[src/rtl/wb_mbox_bridge.sv]
// Wishbone classic slave that carries SoC control bits and two 32-bit mailbox FIFOs
// (TX: management to SoC, RX: SoC to management) with a level interrupt on RX data.
module wb_mbox_bridge #(
  parameter int DEPTH = 4,
  parameter int CNT_W = 4
) (
  input  logic        clk_i,
  input  logic        rst_ni,
  input  logic        wbs_stb_i,
  input  logic        wbs_cyc_i,
  input  logic        wbs_we_i,
  input  logic [3:0]  wbs_sel_i,
  input  logic [31:0] wbs_adr_i,
  input  logic [31:0] wbs_dat_i,
  output logic        wbs_ack_o,
  output logic [31:0] wbs_dat_o,
  output logic [31:0] tx_data_o,
  output logic        tx_valid_o,
  input  logic        tx_ready_i,
  input  logic [31:0] rx_data_i,
  input  logic        rx_valid_i,
  output logic        rx_ready_o,
  output logic        soc_rst_no,
  output logic [1:0]  boot_sel_o,
  output logic        irq_o
);
  localparam int PW = (DEPTH > 1) ? $clog2(DEPTH) : 1;
  localparam logic [CNT_W-1:0] FULL_CNT = CNT_W'(DEPTH);

  logic             ack_q, ack_d;
  logic [31:0]      dat_q, dat_d;
  logic [3:0]       ctrl_q, ctrl_d;
  logic             ovf_q, ovf_d, udf_q, udf_d, irq_q, irq_d;
  logic [31:0]      tx_mem_q [DEPTH];
  logic [31:0]      rx_mem_q [DEPTH];
  logic [PW-1:0]    tx_wp_q, tx_wp_d, tx_rp_q, tx_rp_d;
  logic [PW-1:0]    rx_wp_q, rx_wp_d, rx_rp_q, rx_rp_d;
  logic [CNT_W-1:0] tx_cnt_q, tx_cnt_d, rx_cnt_q, rx_cnt_d;

  logic [5:0]  off;
  logic        accept, wr, rd;
  logic        tx_full, tx_empty, rx_full, rx_empty;
  logic        tx_push, tx_pop, rx_push, rx_pop;
  logic [31:0] status, rdata;
  logic        unused_ok;

  assign unused_ok = ^{wbs_adr_i[31:8], wbs_adr_i[1:0], wbs_sel_i[3:1]};

  always_comb begin
    off      = wbs_adr_i[7:2];
    accept   = wbs_stb_i & wbs_cyc_i & ~ack_q;
    wr       = accept & wbs_we_i;
    rd       = accept & ~wbs_we_i;
    tx_full  = (tx_cnt_q == FULL_CNT);
    tx_empty = (tx_cnt_q == '0);
    rx_full  = (rx_cnt_q == FULL_CNT);
    rx_empty = (rx_cnt_q == '0);
    // Full/empty decisions use pre-edge occupancy, so a same-cycle SoC pop
    // never rescues a push into a full TX FIFO.
    tx_push  = wr && (off == 6'd2) && !tx_full;
    tx_pop   = !tx_empty && tx_ready_i;
    rx_push  = rx_valid_i && rx_ready_o;
    rx_pop   = rd && (off == 6'd3) && !rx_empty;

    status        = '0;
    status[0]     = tx_full;
    status[1]     = tx_empty;
    status[2]     = rx_full;
    status[3]     = rx_empty;
    status[7:4]   = 4'(tx_cnt_q);
    status[11:8]  = 4'(rx_cnt_q);
    status[12]    = ovf_q;
    status[13]    = udf_q;

    rdata = '0;
    case (off)
      6'd0: rdata = {28'd0, ctrl_q};
      6'd1: rdata = status;
      6'd3: if (!rx_empty) rdata = rx_mem_q[rx_rp_q];
      default: rdata = '0;
    endcase

    ack_d  = accept;
    dat_d  = rd ? rdata : '0;
    ctrl_d = ctrl_q;
    if (wr && (off == 6'd0) && wbs_sel_i[0]) ctrl_d = wbs_dat_i[3:0];

    ovf_d = ovf_q;
    if (wr && (off == 6'd1) && wbs_dat_i[12]) ovf_d = 1'b0;
    if (wr && (off == 6'd2) && tx_full)       ovf_d = 1'b1;
    udf_d = udf_q;
    if (wr && (off == 6'd1) && wbs_dat_i[13]) udf_d = 1'b0;
    if (rd && (off == 6'd3) && rx_empty)      udf_d = 1'b1;

    tx_wp_d  = tx_push ? tx_wp_q + 1'b1 : tx_wp_q;
    tx_rp_d  = tx_pop  ? tx_rp_q + 1'b1 : tx_rp_q;
    rx_wp_d  = rx_push ? rx_wp_q + 1'b1 : rx_wp_q;
    rx_rp_d  = rx_pop  ? rx_rp_q + 1'b1 : rx_rp_q;
    tx_cnt_d = tx_cnt_q + CNT_W'(tx_push) - CNT_W'(tx_pop);
    rx_cnt_d = rx_cnt_q + CNT_W'(rx_push) - CNT_W'(rx_pop);
    irq_d    = ctrl_q[3] & ~rx_empty;
  end

  always_ff @(posedge clk_i) begin
    if (!rst_ni) begin
      ack_q    <= 1'b0;
      dat_q    <= '0;
      ctrl_q   <= '0;
      ovf_q    <= 1'b0;
      udf_q    <= 1'b0;
      irq_q    <= 1'b0;
      tx_wp_q  <= '0;
      tx_rp_q  <= '0;
      rx_wp_q  <= '0;
      rx_rp_q  <= '0;
      tx_cnt_q <= '0;
      rx_cnt_q <= '0;
    end else begin
      ack_q    <= ack_d;
      dat_q    <= dat_d;
      ctrl_q   <= ctrl_d;
      ovf_q    <= ovf_d;
      udf_q    <= udf_d;
      irq_q    <= irq_d;
      tx_wp_q  <= tx_wp_d;
      tx_rp_q  <= tx_rp_d;
      rx_wp_q  <= rx_wp_d;
      rx_rp_q  <= rx_rp_d;
      tx_cnt_q <= tx_cnt_d;
      rx_cnt_q <= rx_cnt_d;
    end
  end

  // Storage needs no reset: the pointers and counts define what is valid.
  always_ff @(posedge clk_i) begin
    if (tx_push) tx_mem_q[tx_wp_q] <= wbs_dat_i;
    if (rx_push) rx_mem_q[rx_wp_q] <= rx_data_i;
  end

  assign wbs_ack_o  = ack_q;
  assign wbs_dat_o  = dat_q;
  assign tx_data_o  = tx_mem_q[tx_rp_q];
  assign tx_valid_o = ~tx_empty;
  assign rx_ready_o = rst_ni & ~rx_full;
  assign soc_rst_no = ctrl_q[0];
  assign boot_sel_o = ctrl_q[2:1];
  assign irq_o      = irq_q;
endmodule

[config.mk]
export PLATFORM = asap7
export DESIGN_NAME = wb_mbox_bridge
export DESIGN_NICKNAME = d
export VERILOG_FILES = /design/src/rtl/wb_mbox_bridge.sv
export SDC_FILE = /design/constraint.sdc
export NUM_CORES = 1
export LEC_CHECK = 0
export BUFFER_PORTS_ARGS = -buffer_cell BUFx4_ASAP7_75t_R
export CAP_MARGIN = 0
export CORE_MARGIN = 1
export CORE_UTILIZATION = 45
export CORNER = BC
export CTS_CLUSTER_SIZE = 25
export DETAILED_ROUTE_END_ITERATION = 10
export GPL_ROUTABILITY_DRIVEN = 1
export PLACE_DENSITY = 0.68
export SYNTH_ARGS = -nofsm -noshare
export SYNTH_HDL_FRONTEND = slang
export SYNTH_SLANG_ARGS = --single-unit
export TNS_END_PERCENT = 30
[constraint.sdc]
# times in ps, capacitances in fF
create_clock -name clk_i -period 244 [get_ports clk_i]
set_clock_uncertainty 15 [all_clocks]
set_input_delay 36.6 -clock clk_i [delete_from_list [all_inputs] [get_ports clk_i]]
set_output_delay 36.6 -clock clk_i [all_outputs]
set_load 2 [all_outputs]
Word level (Yosys, flattened, before mapping) --
Memory sizes are Yosys's and may differ from the RTL's. A register that Yosys moved wholly into a read port is not among the register bits. Index checks and enable logic that the tools add are counted.
Cells by class: add/sub/neg operators 8, equal/unequal tests 5, muxes and demuxes 14, bitwise gates (word level) 11, reductions and logical operators 22
Operators by type and width (number):
- one-hot mux 32 bit (3 select lines) | 1
- two-way mux 32 bit | 1
- logical AND 1 bit | 13
- == test 6 x 2 -> 1 bit, second input constant | 2
- adder 2 x 1 -> 2 bit, second input constant | 4
- adder 4 x 1 -> 4 bit | 2
- == test 4 x 3 -> 1 bit, second input constant | 2
- zero test 4 bit | 2
- two-way mux 1 bit | 8
- two-way mux 2 bit | 4
- subtractor 4 x 1 -> 4 bit | 2
- AND 1 bit | 6
- == test 6 x 1 -> 1 bit, second input constant | 1
- zero test 6 bit | 1
- inverter 1 bit | 5
- nonzero test 2 bit | 2
- zero test 1 bit | 3
- AND reduction 2 bit | 1
Storage, ports and cells: register bits 56, bits in writable memories 256, bits of input ports 107, memories 2
Memory list:
- rx_mem_q | depth 4, bits a word 32, rd ports 1, clocked after Yosys merged registers in 1, write ports 1, line 35 | logic [31:0] rx_mem_q [DEPTH];
- tx_mem_q | depth 4, bits a word 32, rd ports 1, clocked after Yosys merged registers in 1, write ports 1, line 34 | logic [31:0] tx_mem_q [DEPTH];

Logic depth before layout (Yosys ltp) --
Gate-level depths: netlist of run 1.
depth after elaboration 7, gate-level depth with buffers 10, mapped depth without buffers 9

Least setup slack after synthesis of run 1 --
Ideal clock, no wire load.
path type input to register, start point input wbs_adr_i[5], end point register rx_cnt_q[2], data arrival time 246.1 ps, required time 214.0 ps, slack -32.2 ps, stages on the path 9, path buffers 1, cells stage by stage OR4x2 -> OR5x1 -> BUFx2 -> XOR2x2 -> OR2x2 -> FAx1 -> XNOR2x2 -> XNOR2x2 -> AND2x2
Between the ends: longest elaborated chain between the ends 4
RTL lines:
- start, declared | line 13 | input logic [31:0] wbs_adr_i,
- == test 6 x 2 -> 1 bit | line 63 | rx_pop = rd && (off == 6'd3) && !rx_empty;
- logical AND 1 bit (2 in a row) | line 63
- subtractor 4 x 1 -> 4 bit | line 100 | rx_cnt_d = rx_cnt_q + CNT_W'(rx_push) - CNT_W'(rx_pop);
- end signal, assigned | line 130 | rx_cnt_q <= rx_cnt_d;
- end, declared | line 38 | logic [CNT_W-1:0] tx_cnt_q, tx_cnt_d, rx_cnt_q, rx_cnt_d;
No other way between the ends. A chain may end at the register's enable or synchronous reset.

==> results of run 1 <==
-- timing repair --
action | in CTS | in global routing
setup buffers | 3 | 0
endpoints found under the setup margin | 34 | 45
resized for setup | 32 | 5
endpoints found under the hold margin | 273 | 2
pin swaps | 2 | 8
gates cloned | 2 | 0
hold buffers | 268 | 2
-- cell families after synthesis --
| logic type | count (synthesis) | share of synthesized area [%] |
|---|---|---|
| adders and majority gates | 2 | 0.2016 |
| and+or+nand+nor | 466 | 20.44 |
| AOI/OAI and AO/OA | 486 | 23.93 |
| DFF | 316 | 45.49 |
| buffers and inverters | 299 | 8.991 |
| xor gates and xnor gates | 12 | 0.9502 |
-- registers in the layout (all words and copies together), names as in the netlist, 4 cells and up, named ones only --
name / flops
rx_mem_q: 128
tx_mem_q: 128
wbs_dat_o: 32
ctrl_q: 4
rx_cnt_q: 4
tx_cnt_q: 4
-- tightest hold or removal path: cells and delay by family --
| family | cells | cell delay, ps |
|---|---|---|
| buf+inv | 3 | 45 |
| simple gates | 2 | 23 |
-- worst max-delay path by stage --
| stage | from | endpoint | slack, ps | cells past startpoint |
|---|---|---|---|---|
| floorplan | wbs_adr_i[6] | rx_cnt_q[2] | -25 | 9 |
| CTS | flop | tx_data_o[3] | -43 | 6 |
| detailed placement | wbs_adr_i[6] | rx_cnt_q[2] | -34 | 9 |
| finish | flop | tx_data_o[19] | -41 | 6 |
| global placement | wbs_adr_i[6] | rx_cnt_q[2] | -34 | 9 |
| global route | flop | tx_data_o[3] | -51 | 6 |
-- metal layers --
metal | vias up | GRT usage [%]
M1 | 6012 | -
M2 | 7800 | 21.56
M3 | 591 | 19.53
M4 | 140 | 1.880
M5 | 0 | 2.333
M6 | 0 | 0
M7 | - | 0
-- area by class of cell --
class	instances	area (um^2)	share of cell area, %
multi-input combinational	966	92.55	36.62
sequential	316	92.20	36.49
timing repair buffer	508	45.69	18.08
clock buffer	65	9.185	3.635
inverter	192	8.456	3.346
tap	156	4.549	1.800
clock inverter	1	0.07290	0.02885
-- cells in the final DEF (no fill, tap or decap), types with 4 or more instances in the layout --
master    instances
DFFHQNx1        314
BUFx2           285
NAND2x1         235
AO21x1          213
INVx1           189
OA21x2          161
BUFx4           141
NOR2x1          103
OA211x2         100
AND2x2           78
BUFx3            54
BUFx8            35
BUFx6f           30
BUFx4f           19
AND3x1           10
AND4x1            8
XNOR2x2           8
OR4x1             6
OR3x1             5
XOR2x2            4
BUFx12f           4
-- stage by stage --
stage	TNS [ps]	setup slack [ps]	util, %
final	-1192	-40.94	56.69
after global routing	-1560	-51.28	56.69
after CTS	-1306	-43.26	56.60
after detailed placement	-2322	-34.02	49.74
after global placement	-2210	-33.59	49.74
after floorplan	-46.28	-24.66	-
-- report_power, final --
group	internal [mW]	switching [mW]	total (mW)	leakage, nW
Sequential	2.37	0.164	2.54	46.3
Clock	0.915	0.697	1.61	7.64
Combinational	1.06	0.692	1.76	130
Total	4.35	1.55	5.90	184
==> report_table.html, run 1 <==
<table>
<tr><th>Metric</th><th>Value</th></tr>
<tr><th colspan="2">Outcome</th></tr>
<tr><td>Status</td><td>finished, violations left</td></tr>
<tr><td>Violations in the final reports</td><td>negative setup slack</td></tr>
<tr><th colspan="2">Worst setup path</th></tr>
<tr><td>Reg-to-reg startpoint</td><td>wbs_ack_o</td></tr>
<tr><td>Top Family by Delay on Critical Path</td><td>buffers and inverters</td></tr>
<tr><td>Data arrival time of the worst path</td><td>~230 ps</td></tr>
<tr><td>Type of origin of the critical path</td><td>flop</td></tr>
<tr><td>Kind of end point of the critical path</td><td>output pin</td></tr>
<tr><td>Buffering stage count on the worst path with inverters included</td><td>3</td></tr>
<tr><td>Flop2flop setup slack</td><td>0.8 ps</td></tr>
<tr><td>Largest stage delay, worst path</td><td>49 ps</td></tr>
<tr><td>CP cell instances</td><td>BUFx6f -&gt; BUFx12f -&gt; NAND2x1 -&gt; OA211x2 -&gt; AO21x1 -&gt; BUFx4</td></tr>
<tr><td>Required arrival time at the worst endpoint</td><td>a little under 200 ps</td></tr>
<tr><td>Worst Setup Path Type</td><td>reg2out</td></tr>
<tr><td>Endpoint of the worst-slack reg-to-reg timing path</td><td>rx_cnt_q[2]</td></tr>
<tr><td>FF-to-FF path depth</td><td>8</td></tr>
<tr><td>Worst-path maximum fanout</td><td>23</td></tr>
<tr><td>Master of the slowest instance on the critical path</td><td>DFFHQNx3</td></tr>
<tr><th colspan="2">Global routing</th></tr>
<tr><td>First-pass GRT wire length</td><td>6.649 mm</td></tr>
<tr><td>Pin count of the biggest net entering global routing</td><td>34</td></tr>
<tr><td>Total Routing Usage GR</td><td>approximately a tenth</td></tr>
<tr><td>Vias in the first global route</td><td>13820</td></tr>
<tr><td>Overall overflow remaining after global route</td><td>0</td></tr>
<tr><th colspan="2">STA</th></tr>
<tr><td>Final count of hold timing violations</td><td>0</td></tr>
<tr><td>Total count of max-transition violations in the final report</td><td>0</td></tr>
<tr><td>Final Cycle Share</td><td>116.8%</td></tr>
<tr><td>RSZ-0062 raised after global routing</td><td>yes</td></tr>
<tr><td>Min Hold Slack</td><td>5.513 ps</td></tr>
<tr><td>Least setup slack across all paths after layout</td><td>-40.94 ps</td></tr>
<tr><td>Slew Limit Headroom</td><td>77.25%</td></tr>
<tr><td>Slew at the pin closest to its max-slew limit</td><td>72.81 ps</td></tr>
<tr><td>Min Tclk post-route</td><td>284.9 ps</td></tr>
<tr><td>Final setup violating endpoints</td><td>33</td></tr>
<tr><td>Highest attainable clock frequency</td><td>3510 MHz</td></tr>
<tr><th colspan="2">Floorplan</th></tr>
<tr><td>Number of placed I/O pins</td><td>178</td></tr>
<tr><td>Overall die height</td><td>between 20 and 25 um</td></tr>
<tr><td>Die outline area</td><td>538.9 um^2</td></tr>
<tr><td>Core footprint</td><td>445.8 um^2</td></tr>
<tr><td>Standard-cell row count</td><td>between 70 and 80</td></tr>
<tr><td>Starting density of the core</td><td>45.43%</td></tr>
<tr><td>X dimension of the die</td><td>23.22 um</td></tr>
<tr><th colspan="2">Clock network</th></tr>
<tr><td>Worst-case clock buffer depth</td><td>3</td></tr>
<tr><td>Source-to-sink clock delay at the later pin of the worst-skew pair</td><td>73 ps</td></tr>
<tr><td>CTS tree</td><td>done</td></tr>
<tr><td>Clock-pin slew reported for the worst setup and hold paths after clock tree synthesis</td><td>12 ps</td></tr>
<tr><td>Clock H-tree levels</td><td>2</td></tr>
<tr><td>CTS buffer count</td><td>38</td></tr>
<tr><td>Clock Tree Root</td><td>BUFx4</td></tr>
<tr><td>Number of sinks handled by clock tree synthesis</td><td>316</td></tr>
<tr><th colspan="2">Logic synthesis</th></tr>
<tr><td>Count of state elements after synthesis</td><td>between 300 and 400</td></tr>
<tr><td>Syn nets</td><td>1690</td></tr>
<tr><td>Post-synth top area share</td><td>a little under half</td></tr>
<tr><td>Yosys warnings</td><td>1</td></tr>
<tr><td>Average cell area after synthesis</td><td>~0.13 um^2</td></tr>
<tr><td>Top FF cell, synth</td><td>DFFHQNx1</td></tr>
<tr><td>Cell with the most instances after synthesis</td><td>DFFHQNx1</td></tr>
<tr><td>Number of distinct library cells after synthesis</td><td>33</td></tr>
<tr><td>Cells after Synth</td><td>1581</td></tr>
<tr><td>Cell taking the most area after synthesis</td><td>DFFHQNx1</td></tr>
<tr><td>Most used standard cells in the synthesized netlist</td><td>DFFHQNx1, NAND2x1, AO21x1, INVx1, OA21x2</td></tr>
<tr><td>Seq/Total Area, Yosys</td><td>45.49%</td></tr>
<tr><td>Combined area of all synthesized cells</td><td>202.5 um^2</td></tr>
<tr><td>Share of async-settable or async-resettable flops after synthesis</td><td>0%</td></tr>
<tr><td>Most area-consuming cells after synthesis</td><td>DFFHQNx1, NAND2x1, AO21x1, OA21x2, OA211x2</td></tr>
<tr><th colspan="2">Route</th></tr>
<tr><td>Via count</td><td>14540</td></tr>
<tr><td>Uppermost metal layer occupied by signal nets</td><td>M5</td></tr>
<tr><td>DR pass1 iterations</td><td>3</td></tr>
<tr><td>Avg Vias per Cell</td><td>roughly 6.6</td></tr>
<tr><td>Final wirelength</td><td>4.127 mm</td></tr>
<tr><td>WL M3</td><td>2.024 mm</td></tr>
<tr><td>Final antenna-violating net count</td><td>0</td></tr>
<tr><td>First-iteration detailed-routing DRC count</td><td>254</td></tr>
<tr><td>M4 wire length</td><td>between 200 and 300 um</td></tr>
<tr><td>M2 layer wirelength in the final routing</td><td>1.691 mm</td></tr>
<tr><td>DRC violations left</td><td>0</td></tr>
<tr><td>Routed wirelength normalized by instance count</td><td>1.873 um</td></tr>
<tr><th colspan="2">Power</th></tr>
<tr><td>Post-layout total power</td><td>5.904 mW</td></tr>
<tr><td>Worst ir drop on vdd</td><td>just over 0.009 V</td></tr>
<tr><td>Leak Pwr</td><td>around 180 nW</td></tr>
<tr><td>Power density over the cells</td><td>23360 mW/mm^2</td></tr>
<tr><th colspan="2">Layout</th></tr>
<tr><td>Final non-filler cell area</td><td>approximately 250 um^2</td></tr>
<tr><td>Number of diodes</td><td>0</td></tr>
<tr><td>Fill cell count</td><td>2353</td></tr>
<tr><td>Number of nets at the end of the flow</td><td>2131</td></tr>
<tr><td>Signed area change from the synthesized netlist to the final layout</td><td>24.77%</td></tr>
<tr><td>Final Non-Filler Cells</td><td>2204</td></tr>
<tr><td>Layout cell share with drive strength beyond 1</td><td>46.19%</td></tr>
<tr><th colspan="2">Place</th></tr>
<tr><td>Port-buffer cells</td><td>148</td></tr>
<tr><td>Placed wire-length estimate after detailed placement</td><td>2.615 mm</td></tr>
<tr><td>Post-place instance area</td><td>between 200 and 250 um^2</td></tr>
<tr><td>Total instance count after detailed placement</td><td>1863</td></tr>
<tr><td>RD Place Congestion</td><td>approximately 0.56</td></tr>
<tr><th colspan="2">Min path</th></tr>
<tr><td>Hold WC Path Type</td><td>in2reg</td></tr>
<tr><td>Start point of the worst min-delay path</td><td>wbs_cyc_i</td></tr>
<tr><td>Worst-case hold path end point</td><td>wbs_ack_o</td></tr>
<tr><td>Hold-critical path depth</td><td>5</td></tr>
<tr><th colspan="2">Run</th></tr>
<tr><td>Max-capacitance violation count</td><td>0</td></tr>
</table>
Power figures use the tool's default switching activity.
==> inputs of run 2 (changes only) <==
Settings changed: RECOVER_POWER from default to 50.
==> run 2 against run 1 <==
Critical path depth unchanged. Global-route usage unchanged. The flow still finishes with violations (negative setup slack). Non-clock buffer count unchanged. Total power decreased by 0.28%.
==> report_table.html, run 2 (same netlist as run 1, synthesis figures left out) <==
<table>
<tr><th>Metric</th><th>Value</th></tr>
<tr><th colspan="2">Place</th></tr>
<tr><td>Placed wire-length estimate after detailed placement</td><td>2.615 mm (unchanged)</td></tr>
<tr><td>Setup WS pre-CTS</td><td>-34.02 ps (unchanged)</td></tr>
<tr><td>Port-buffer cells</td><td>148 (unchanged)</td></tr>
<tr><td>RD Place Congestion</td><td>0.5622 (unchanged)</td></tr>
<tr><td>Post-place instance area</td><td>221.8 um^2 (unchanged)</td></tr>
<tr><th colspan="2">Power</th></tr>
<tr><td>Post-layout total power</td><td>5.887 mW (-0.28%)</td></tr>
<tr><td>Switch share</td><td>26.33% (+0.038 points)</td></tr>
<tr><td>Leak Pwr</td><td>181.6 nW (-1.1%)</td></tr>
<tr><td>Switching power</td><td>1.550 mW (-0.14%)</td></tr>
<tr><td>Clock network power share</td><td>27.4% (about the same)</td></tr>
<tr><td>Portion of total power attributed to combinational logic</td><td>29.6% (about the same)</td></tr>
<tr><td>Power density over the cells</td><td>23390 mW/mm^2 (+0.10%)</td></tr>
<tr><td>Int Power</td><td>4.337 mW (-0.33%)</td></tr>
<tr><td>Sequential power share</td><td>43.1% (about the same)</td></tr>
<tr><td>Worst ir drop on vdd</td><td>0.009128 V (about the same)</td></tr>
<tr><th colspan="2">Worst setup path</th></tr>
<tr><td>Type of origin of the critical path</td><td>flop</td></tr>
<tr><td>Worst Setup Path Type</td><td>reg2out</td></tr>
<tr><td>Data arrival time of the worst path</td><td>233 ps (about the same)</td></tr>
<tr><td>Worst-path maximum fanout</td><td>23 (unchanged)</td></tr>
<tr><td>Required arrival time at the worst endpoint</td><td>192 ps (about the same)</td></tr>
<tr><td>Flop2flop setup slack</td><td>-20 ps (-21 ps)</td></tr>
<tr><td>Kind of end point of the critical path</td><td>output pin</td></tr>
<tr><th colspan="2">Floorplan</th></tr>
<tr><td>Die outline area</td><td>538.9 um^2 (unchanged)</td></tr>
<tr><td>Core footprint</td><td>445.8 um^2 (unchanged)</td></tr>
<tr><td>Number of placed I/O pins</td><td>178 (unchanged)</td></tr>
<tr><td>Standard-cell row count</td><td>78 (unchanged)</td></tr>
<tr><td>Overall die height</td><td>23.22 um (unchanged)</td></tr>
<tr><td>Starting density of the core</td><td>45.43% (unchanged)</td></tr>
<tr><td>X dimension of the die</td><td>23.22 um (unchanged)</td></tr>
<tr><th colspan="2">Layout</th></tr>
<tr><td>Signed area change from the synthesized netlist to the final layout</td><td>24.29%</td></tr>
<tr><td>Commonest cells after routing, fill and taps aside</td><td>DFFHQNx1, BUFx2, NAND2x1</td></tr>
<tr><td>Number of diodes</td><td>0 (unchanged)</td></tr>
<tr><td>Final non-filler cell area</td><td>251.7 um^2 (-0.39%)</td></tr>
<tr><td>Layout cell share with drive strength beyond 1</td><td>45.90% (-0.29 points)</td></tr>
<tr><td>Final cell utilization of the core</td><td>56.47% (-0.22 points)</td></tr>
<tr><td>Number of nets at the end of the flow</td><td>2131 (unchanged)</td></tr>
<tr><td>Commonest non-fill, non-tap cell in the layout</td><td>DFFHQNx1</td></tr>
<tr><th colspan="2">Clock network</th></tr>
<tr><td>Number of sinks handled by clock tree synthesis</td><td>316 (unchanged)</td></tr>
<tr><td>Source-to-sink clock delay at the later pin of the worst-skew pair</td><td>73 ps (about the same)</td></tr>
<tr><td>CTS buffer count</td><td>38 (unchanged)</td></tr>
<tr><td>Clock H-tree levels</td><td>2 (unchanged)</td></tr>
<tr><td>Clock Tree Root</td><td>BUFx4</td></tr>
<tr><td>CTS tree</td><td>done</td></tr>
<tr><td>Worst-case clock buffer depth</td><td>3 (unchanged)</td></tr>
<tr><td>Clock-pin slew reported for the worst setup and hold paths after clock tree synthesis</td><td>11 ps (about the same)</td></tr>
<tr><th colspan="2">Global routing</th></tr>
<tr><td>First-pass GRT wire length</td><td>6.649 mm (unchanged)</td></tr>
<tr><td>Vias in the first global route</td><td>13820 (unchanged)</td></tr>
<tr><td>Total Routing Usage GR</td><td>9.331% (unchanged)</td></tr>
<tr><td>Overall overflow remaining after global route</td><td>0 (unchanged)</td></tr>
<tr><td>Pin count of the biggest net entering global routing</td><td>34 (unchanged)</td></tr>
<tr><th colspan="2">STA</th></tr>
<tr><td>Total count of max-transition violations in the final report</td><td>0 (unchanged)</td></tr>
<tr><td>Slew Limit Headroom</td><td>61.67% (-16 points)</td></tr>
<tr><td>Min Tclk post-route</td><td>285.0 ps (+0.05810 ps)</td></tr>
<tr><td>Slew at the pin closest to its max-slew limit</td><td>122.7 ps (+49.85 ps)</td></tr>
<tr><td>RSZ-0062 raised after global routing</td><td>yes</td></tr>
<tr><td>Final count of hold timing violations</td><td>0 (unchanged)</td></tr>
<tr><td>Final Cycle Share</td><td>116.8% (about the same)</td></tr>
<tr><td>Final setup violating endpoints</td><td>77 (+130%)</td></tr>
<tr><td>Least setup slack across all paths after layout</td><td>-41.00 ps (-0.05810 ps)</td></tr>
<tr><td>Highest attainable clock frequency</td><td>3509 MHz (about the same)</td></tr>
<tr><th colspan="2">Min path</th></tr>
<tr><td>Hold WC Path Type</td><td>in2reg</td></tr>
<tr><th colspan="2">Route</th></tr>
<tr><td>Avg Vias per Cell</td><td>6.597 (about the same)</td></tr>
<tr><td>Via count</td><td>14540 (-0.028%)</td></tr>
<tr><td>Routed wirelength normalized by instance count</td><td>1.872 um (about the same)</td></tr>
<tr><td>Final antenna-violating net count</td><td>0 (unchanged)</td></tr>
<tr><td>Final wirelength</td><td>4.126 mm (about the same)</td></tr>
<tr><td>First-iteration detailed-routing DRC count</td><td>280 (+10%)</td></tr>
<tr><td>DRC violations left</td><td>0 (unchanged)</td></tr>
<tr><td>DR pass1 iterations</td><td>3 (unchanged)</td></tr>
<tr><th colspan="2">Outcome</th></tr>
<tr><td>Violations in the final reports</td><td>negative setup slack</td></tr>
<tr><td>Status</td><td>finished, violations left</td></tr>
<tr><th colspan="2">Run</th></tr>
<tr><td>Max-capacitance violation count</td><td>0 (unchanged)</td></tr>
</table>
-- run 2: cell types whose count changed in the layout (fill, tap and decap cells not counted), moves of 2 or more --
cell and change:
BUFx3 -15, BUFx6f -8, BUFx2 +22, AND3x1 +3, AND3x2 -2
-- run 2: power by group through the flow --
stage | logic [mW] | registers [mW] | clock network, mW
global route | 1.82 | 2.55 | 1.70
detailed placement | 1.56 | 2.60 | 0
floorplan | 1.12 | 2.59 | 0
global placement | 1.55 | 2.60 | 0
finish | 1.74 | 2.54 | 1.61
CTS | 1.76 | 2.54 | 1.63
-- run 2: worst max-delay path: stages, from the launching register on --
cell      delay [ps]
DFFHQNx3          49
BUFx6f            17
BUFx12f           16
NAND2x1            8
OA211x2           26
AO21x1            16
BUFx4             19
-- run 2: routing by layer --
metal  GRT usage, %  routed length (um)  vias to the layer above
M2            21.56                1681                     7785
M7                0                   0                        -
M4            1.880                 291                      136
M1                -                   -                     6012
M3            19.53                2024                      606
M5            2.333                 128                        0
M6                0                   0                        0
-- run 2: what timing repair did --
item	in CTS	in global routing
hold endpoints to repair	273	2
hold buffers	268	2
pin swaps	2	8
setup buffers	3	0
gates cloned	2	0
setup endpoints to repair	34	45
gates resized for setup	32	5
-- run 2: path summary, 6_finish.rpt --
kind / to / depth (start not counted) / startpoint
hold / removal: tx_cnt_q[3] / 4 / tx_ready_i
setup / recovery: tx_data_o[19] / 6 / flop
setup reg to reg: rx_mem_q[0][20] / 9 / rx_cnt_q[0]
hold reg to reg: rx_mem_q[0][0] / 1 / rx_mem_q[0][0]
-- run 2: layout make-up --
type	count	area, um^2
repair buffers	508	44.94
fillers	2360	194.1
multi-input cells	966	92.39
inverters	192	8.427
well taps	156	4.549
clock inverters	1	0.07290
flip-flops and latches	316	92.17
clock buffers	65	9.185
-- run 2: stage by stage --
stage	setup TNS, ps	cells	hold slack, ps
2_1_floorplan	-46.28	1581	19.06
3_3_place_gp	-2210	1863	20.22
3_5_place_dp	-2322	1863	21.45
4_1_cts	-1306	2202	0.5287
5_1_grt	-2147	2204	0.005461
6_report	-1476	2204	5.618
==> inputs of run 3 (changes only) <==
Settings changed: SKIP_LAST_GASP from default to 1.
==> run 3 against run 2 <==
The flow still finishes with violations (negative setup slack). Sequential power about the same. Non-clock buffer count unchanged. Register-to-register slack barely moved. Clock power barely moved. Cell count did not move. Utilization is 0.098 points lower. Via count up 0.41%. Worst hold slack improved by 0.069 ps. Design area decreased by 0.17%. Fmax barely moved. Setup slack better by 0.17 ps. Critical endpoint is now tx_data_o[22]. Largest cell class unchanged. Largest power group unchanged. Highest routed layer unchanged.
==> report_table.html, run 3 (same netlist as run 1, synthesis figures left out) <==
<table>
<tr><th>Metric</th><th>Value</th></tr>
<tr><th colspan="2">Route</th></tr>
<tr><td>Routed wirelength normalized by instance count</td><td>1.875 um (+0.15%)</td></tr>
<tr><td>DR pass1 iterations</td><td>3 (unchanged)</td></tr>
<tr><td>DRC violations left</td><td>0 (unchanged)</td></tr>
<tr><td>Avg Vias per Cell</td><td>6.624 (+0.41%)</td></tr>
<tr><td>First-iteration detailed-routing DRC count</td><td>258 (-7.9%)</td></tr>
<tr><td>Final antenna-violating net count</td><td>0 (unchanged)</td></tr>
<tr><td>Via count</td><td>14600 (+0.41%)</td></tr>
<tr><td>Final wirelength</td><td>4.132 mm (+0.15%)</td></tr>
<tr><th colspan="2">Layout</th></tr>
<tr><td>Commonest cells after routing, fill and taps aside</td><td>DFFHQNx1, BUFx2, NAND2x1</td></tr>
<tr><td>Final non-filler cell area</td><td>251.3 um^2 (-0.17%)</td></tr>
<tr><td>Final cell utilization of the core</td><td>56.37% (-0.098 points)</td></tr>
<tr><td>Number of diodes</td><td>0 (unchanged)</td></tr>
<tr><td>Signed area change from the synthesized netlist to the final layout</td><td>24.07%</td></tr>
<tr><td>Fill cell count</td><td>2361 (+0.042%)</td></tr>
<tr><td>Area taken by flip-flops and latches</td><td>92.17 um^2 (unchanged)</td></tr>
<tr><td>Final Non-Filler Cells</td><td>2204 (unchanged)</td></tr>
<tr><td>Layout cell share with drive strength beyond 1</td><td>45.75% (-0.15 points)</td></tr>
<tr><td>Commonest non-fill, non-tap cell in the layout</td><td>DFFHQNx1</td></tr>
<tr><td>Number of nets at the end of the flow</td><td>2131 (unchanged)</td></tr>
<tr><td>Multi-input logic area</td><td>92.22 um^2 (-0.19%)</td></tr>
<tr><th colspan="2">Power</th></tr>
<tr><td>Post-layout total power</td><td>5.877 mW (-0.17%)</td></tr>
<tr><td>Leak Pwr</td><td>181.0 nW (-0.30%)</td></tr>
<tr><td>Power density over the cells</td><td>23390 mW/mm^2 (about the same)</td></tr>
<tr><td>Worst ir drop on vdd</td><td>0.009142 V (+0.15%)</td></tr>
<tr><th colspan="2">Run</th></tr>
<tr><td>Max-capacitance violation count</td><td>0 (unchanged)</td></tr>
<tr><th colspan="2">Global routing</th></tr>
<tr><td>Vias in the first global route</td><td>13820 (unchanged)</td></tr>
<tr><td>First-pass GRT wire length</td><td>6.653 mm (about the same)</td></tr>
<tr><td>Pin count of the biggest net entering global routing</td><td>34 (unchanged)</td></tr>
<tr><td>Total Routing Usage GR</td><td>9.333% (about the same)</td></tr>
<tr><td>Overall overflow remaining after global route</td><td>0 (unchanged)</td></tr>
<tr><th colspan="2">STA</th></tr>
<tr><td>Slew at the pin closest to its max-slew limit</td><td>121.8 ps (-0.9039 ps)</td></tr>
<tr><td>Least setup slack across all paths after layout</td><td>-40.83 ps (+0.1732 ps)</td></tr>
<tr><td>Highest attainable clock frequency</td><td>3511 MHz (about the same)</td></tr>
<tr><td>Min Tclk post-route</td><td>284.8 ps (-0.1732 ps)</td></tr>
<tr><td>Slew Limit Headroom</td><td>61.95% (+0.28 points)</td></tr>
<tr><td>Final count of hold timing violations</td><td>0 (unchanged)</td></tr>
<tr><td>RSZ-0062 raised after global routing</td><td>yes</td></tr>
<tr><td>Final setup violating endpoints</td><td>68 (-12%)</td></tr>
<tr><td>Min Hold Slack</td><td>5.687 ps (+0.06938 ps)</td></tr>
<tr><td>Final Cycle Share</td><td>116.7% (about the same)</td></tr>
<tr><td>Total count of max-transition violations in the final report</td><td>0 (unchanged)</td></tr>
<tr><td>TNS Setup</td><td>-1461 ps (+14.77 ps)</td></tr>
<tr><th colspan="2">Clock network</th></tr>
<tr><td>Clock-pin slew reported for the worst setup and hold paths after clock tree synthesis</td><td>11 ps (about the same)</td></tr>
<tr><td>CTS buffer count</td><td>38 (unchanged)</td></tr>
<tr><td>Number of sinks handled by clock tree synthesis</td><td>316 (unchanged)</td></tr>
<tr><td>Clock Tree Root</td><td>BUFx4</td></tr>
<tr><td>Source-to-sink clock delay at the later pin of the worst-skew pair</td><td>73 ps (about the same)</td></tr>
<tr><td>Worst-case clock buffer depth</td><td>3 (unchanged)</td></tr>
<tr><td>CTS tree</td><td>done</td></tr>
<tr><td>Clock H-tree levels</td><td>2 (unchanged)</td></tr>
<tr><th colspan="2">Outcome</th></tr>
<tr><td>Status</td><td>finished, violations left</td></tr>
<tr><td>Violations in the final reports</td><td>negative setup slack</td></tr>
<tr><th colspan="2">Worst setup path</th></tr>
<tr><td>Worst-path maximum fanout</td><td>23 (unchanged)</td></tr>
<tr><td>Type of origin of the critical path</td><td>flop</td></tr>
<tr><td>Data arrival time of the worst path</td><td>233 ps (about the same)</td></tr>
<tr><td>Worst setup path end</td><td>tx_data_o[22]</td></tr>
<tr><td>Kind of end point of the critical path</td><td>output pin</td></tr>
<tr><td>Worst Setup Path Type</td><td>reg2out</td></tr>
<tr><td>Reg-to-reg startpoint</td><td>rx_cnt_q[0]</td></tr>
<tr><td>Flop2flop setup slack</td><td>-19 ps (about the same)</td></tr>
<tr><td>FF-to-FF path depth</td><td>9 (unchanged)</td></tr>
<tr><td>Required arrival time at the worst endpoint</td><td>192 ps (about the same)</td></tr>
<tr><td>Endpoint of the worst-slack reg-to-reg timing path</td><td>rx_mem_q[0][20]</td></tr>
<tr><th colspan="2">Place</th></tr>
<tr><td>Setup WS pre-CTS</td><td>-34.02 ps (unchanged)</td></tr>
<tr><td>Total instance count after detailed placement</td><td>1863 (unchanged)</td></tr>
<tr><td>Port-buffer cells</td><td>148 (unchanged)</td></tr>
<tr><td>RD Place Congestion</td><td>0.5622 (unchanged)</td></tr>
<tr><td>Post-place instance area</td><td>221.8 um^2 (unchanged)</td></tr>
<tr><td>Placed wire-length estimate after detailed placement</td><td>2.615 mm (unchanged)</td></tr>
<tr><th colspan="2">Floorplan</th></tr>
<tr><td>Overall die height</td><td>23.22 um (unchanged)</td></tr>
<tr><td>Number of placed I/O pins</td><td>178 (unchanged)</td></tr>
<tr><td>X dimension of the die</td><td>23.22 um (unchanged)</td></tr>
<tr><td>Starting density of the core</td><td>45.43% (unchanged)</td></tr>
<tr><td>Die outline area</td><td>538.9 um^2 (unchanged)</td></tr>
<tr><td>Core footprint</td><td>445.8 um^2 (unchanged)</td></tr>
<tr><td>Standard-cell row count</td><td>78 (unchanged)</td></tr>
<tr><th colspan="2">Min path</th></tr>
<tr><td>Start point of the worst min-delay path</td><td>tx_ready_i</td></tr>
<tr><td>Hold WC Path Type</td><td>in2reg</td></tr>
</table>
-- run 3: area by class of cell --
cell class | instances | share of cell area (%)
clock buffers | 65 | 3.655
clock inverters | 1 | 0.02901
inverters | 192 | 3.353
multi-input cells | 966 | 36.70
flip-flops and latches | 316 | 36.68
well taps | 156 | 1.810
repair buffers | 508 | 17.78
-- run 3: repair_timing --
item / CTS / global route
setup buffers: 3 / 0
hold endpoints to repair: 273 / 2
resized for setup: 16 / 0
gates cloned: 2 / 0
hold buffers: 268 / 2
endpoints found under the setup margin: 34 / 45
-- run 3: worst max-delay path, cell delays in order, from the launching register on --
cell and delay, ps:
DFFHQNx3 49, BUFx6f 17, BUFx12f 17, NAND2x1 7, OA211x2 26, AO21x1 16
BUFx4 19
-- run 3: where the power goes --
part,switching [mW],internal (mW)
clock,0.698,0.915
combinational,0.683,1.05
sequential,0.163,2.37
total,1.54,4.33
-- run 3: routing by layer --
metal  part of all wire, %  routed length (um)  vias up  global-route usage [%]
M2                      41                1681     7818                   21.54
M3                      49                2020      624                   19.53
M5                     3.2                 131        0                   2.341
M4                     7.2                 299      144                   1.895
M1                       -                   -     6013                       -
M6                       0                   0        0                       0
M7                       0                   0        -                       0
-- run 3: how the worst min path moves through the flow --
stage / endpoint / slack (ps) / cells past startpoint
after floorplan: rx_mem_q[0][0] / 19 / 1
after global placement: rx_mem_q[0][0] / 20 / 1
after detailed placement: rx_mem_q[0][0] / 21 / 1
after CTS: wbs_dat_o[0] / 0.5 / 5
after global routing: tx_cnt_q[3] / 0.005 / 4
final: tx_cnt_q[3] / 6 / 4
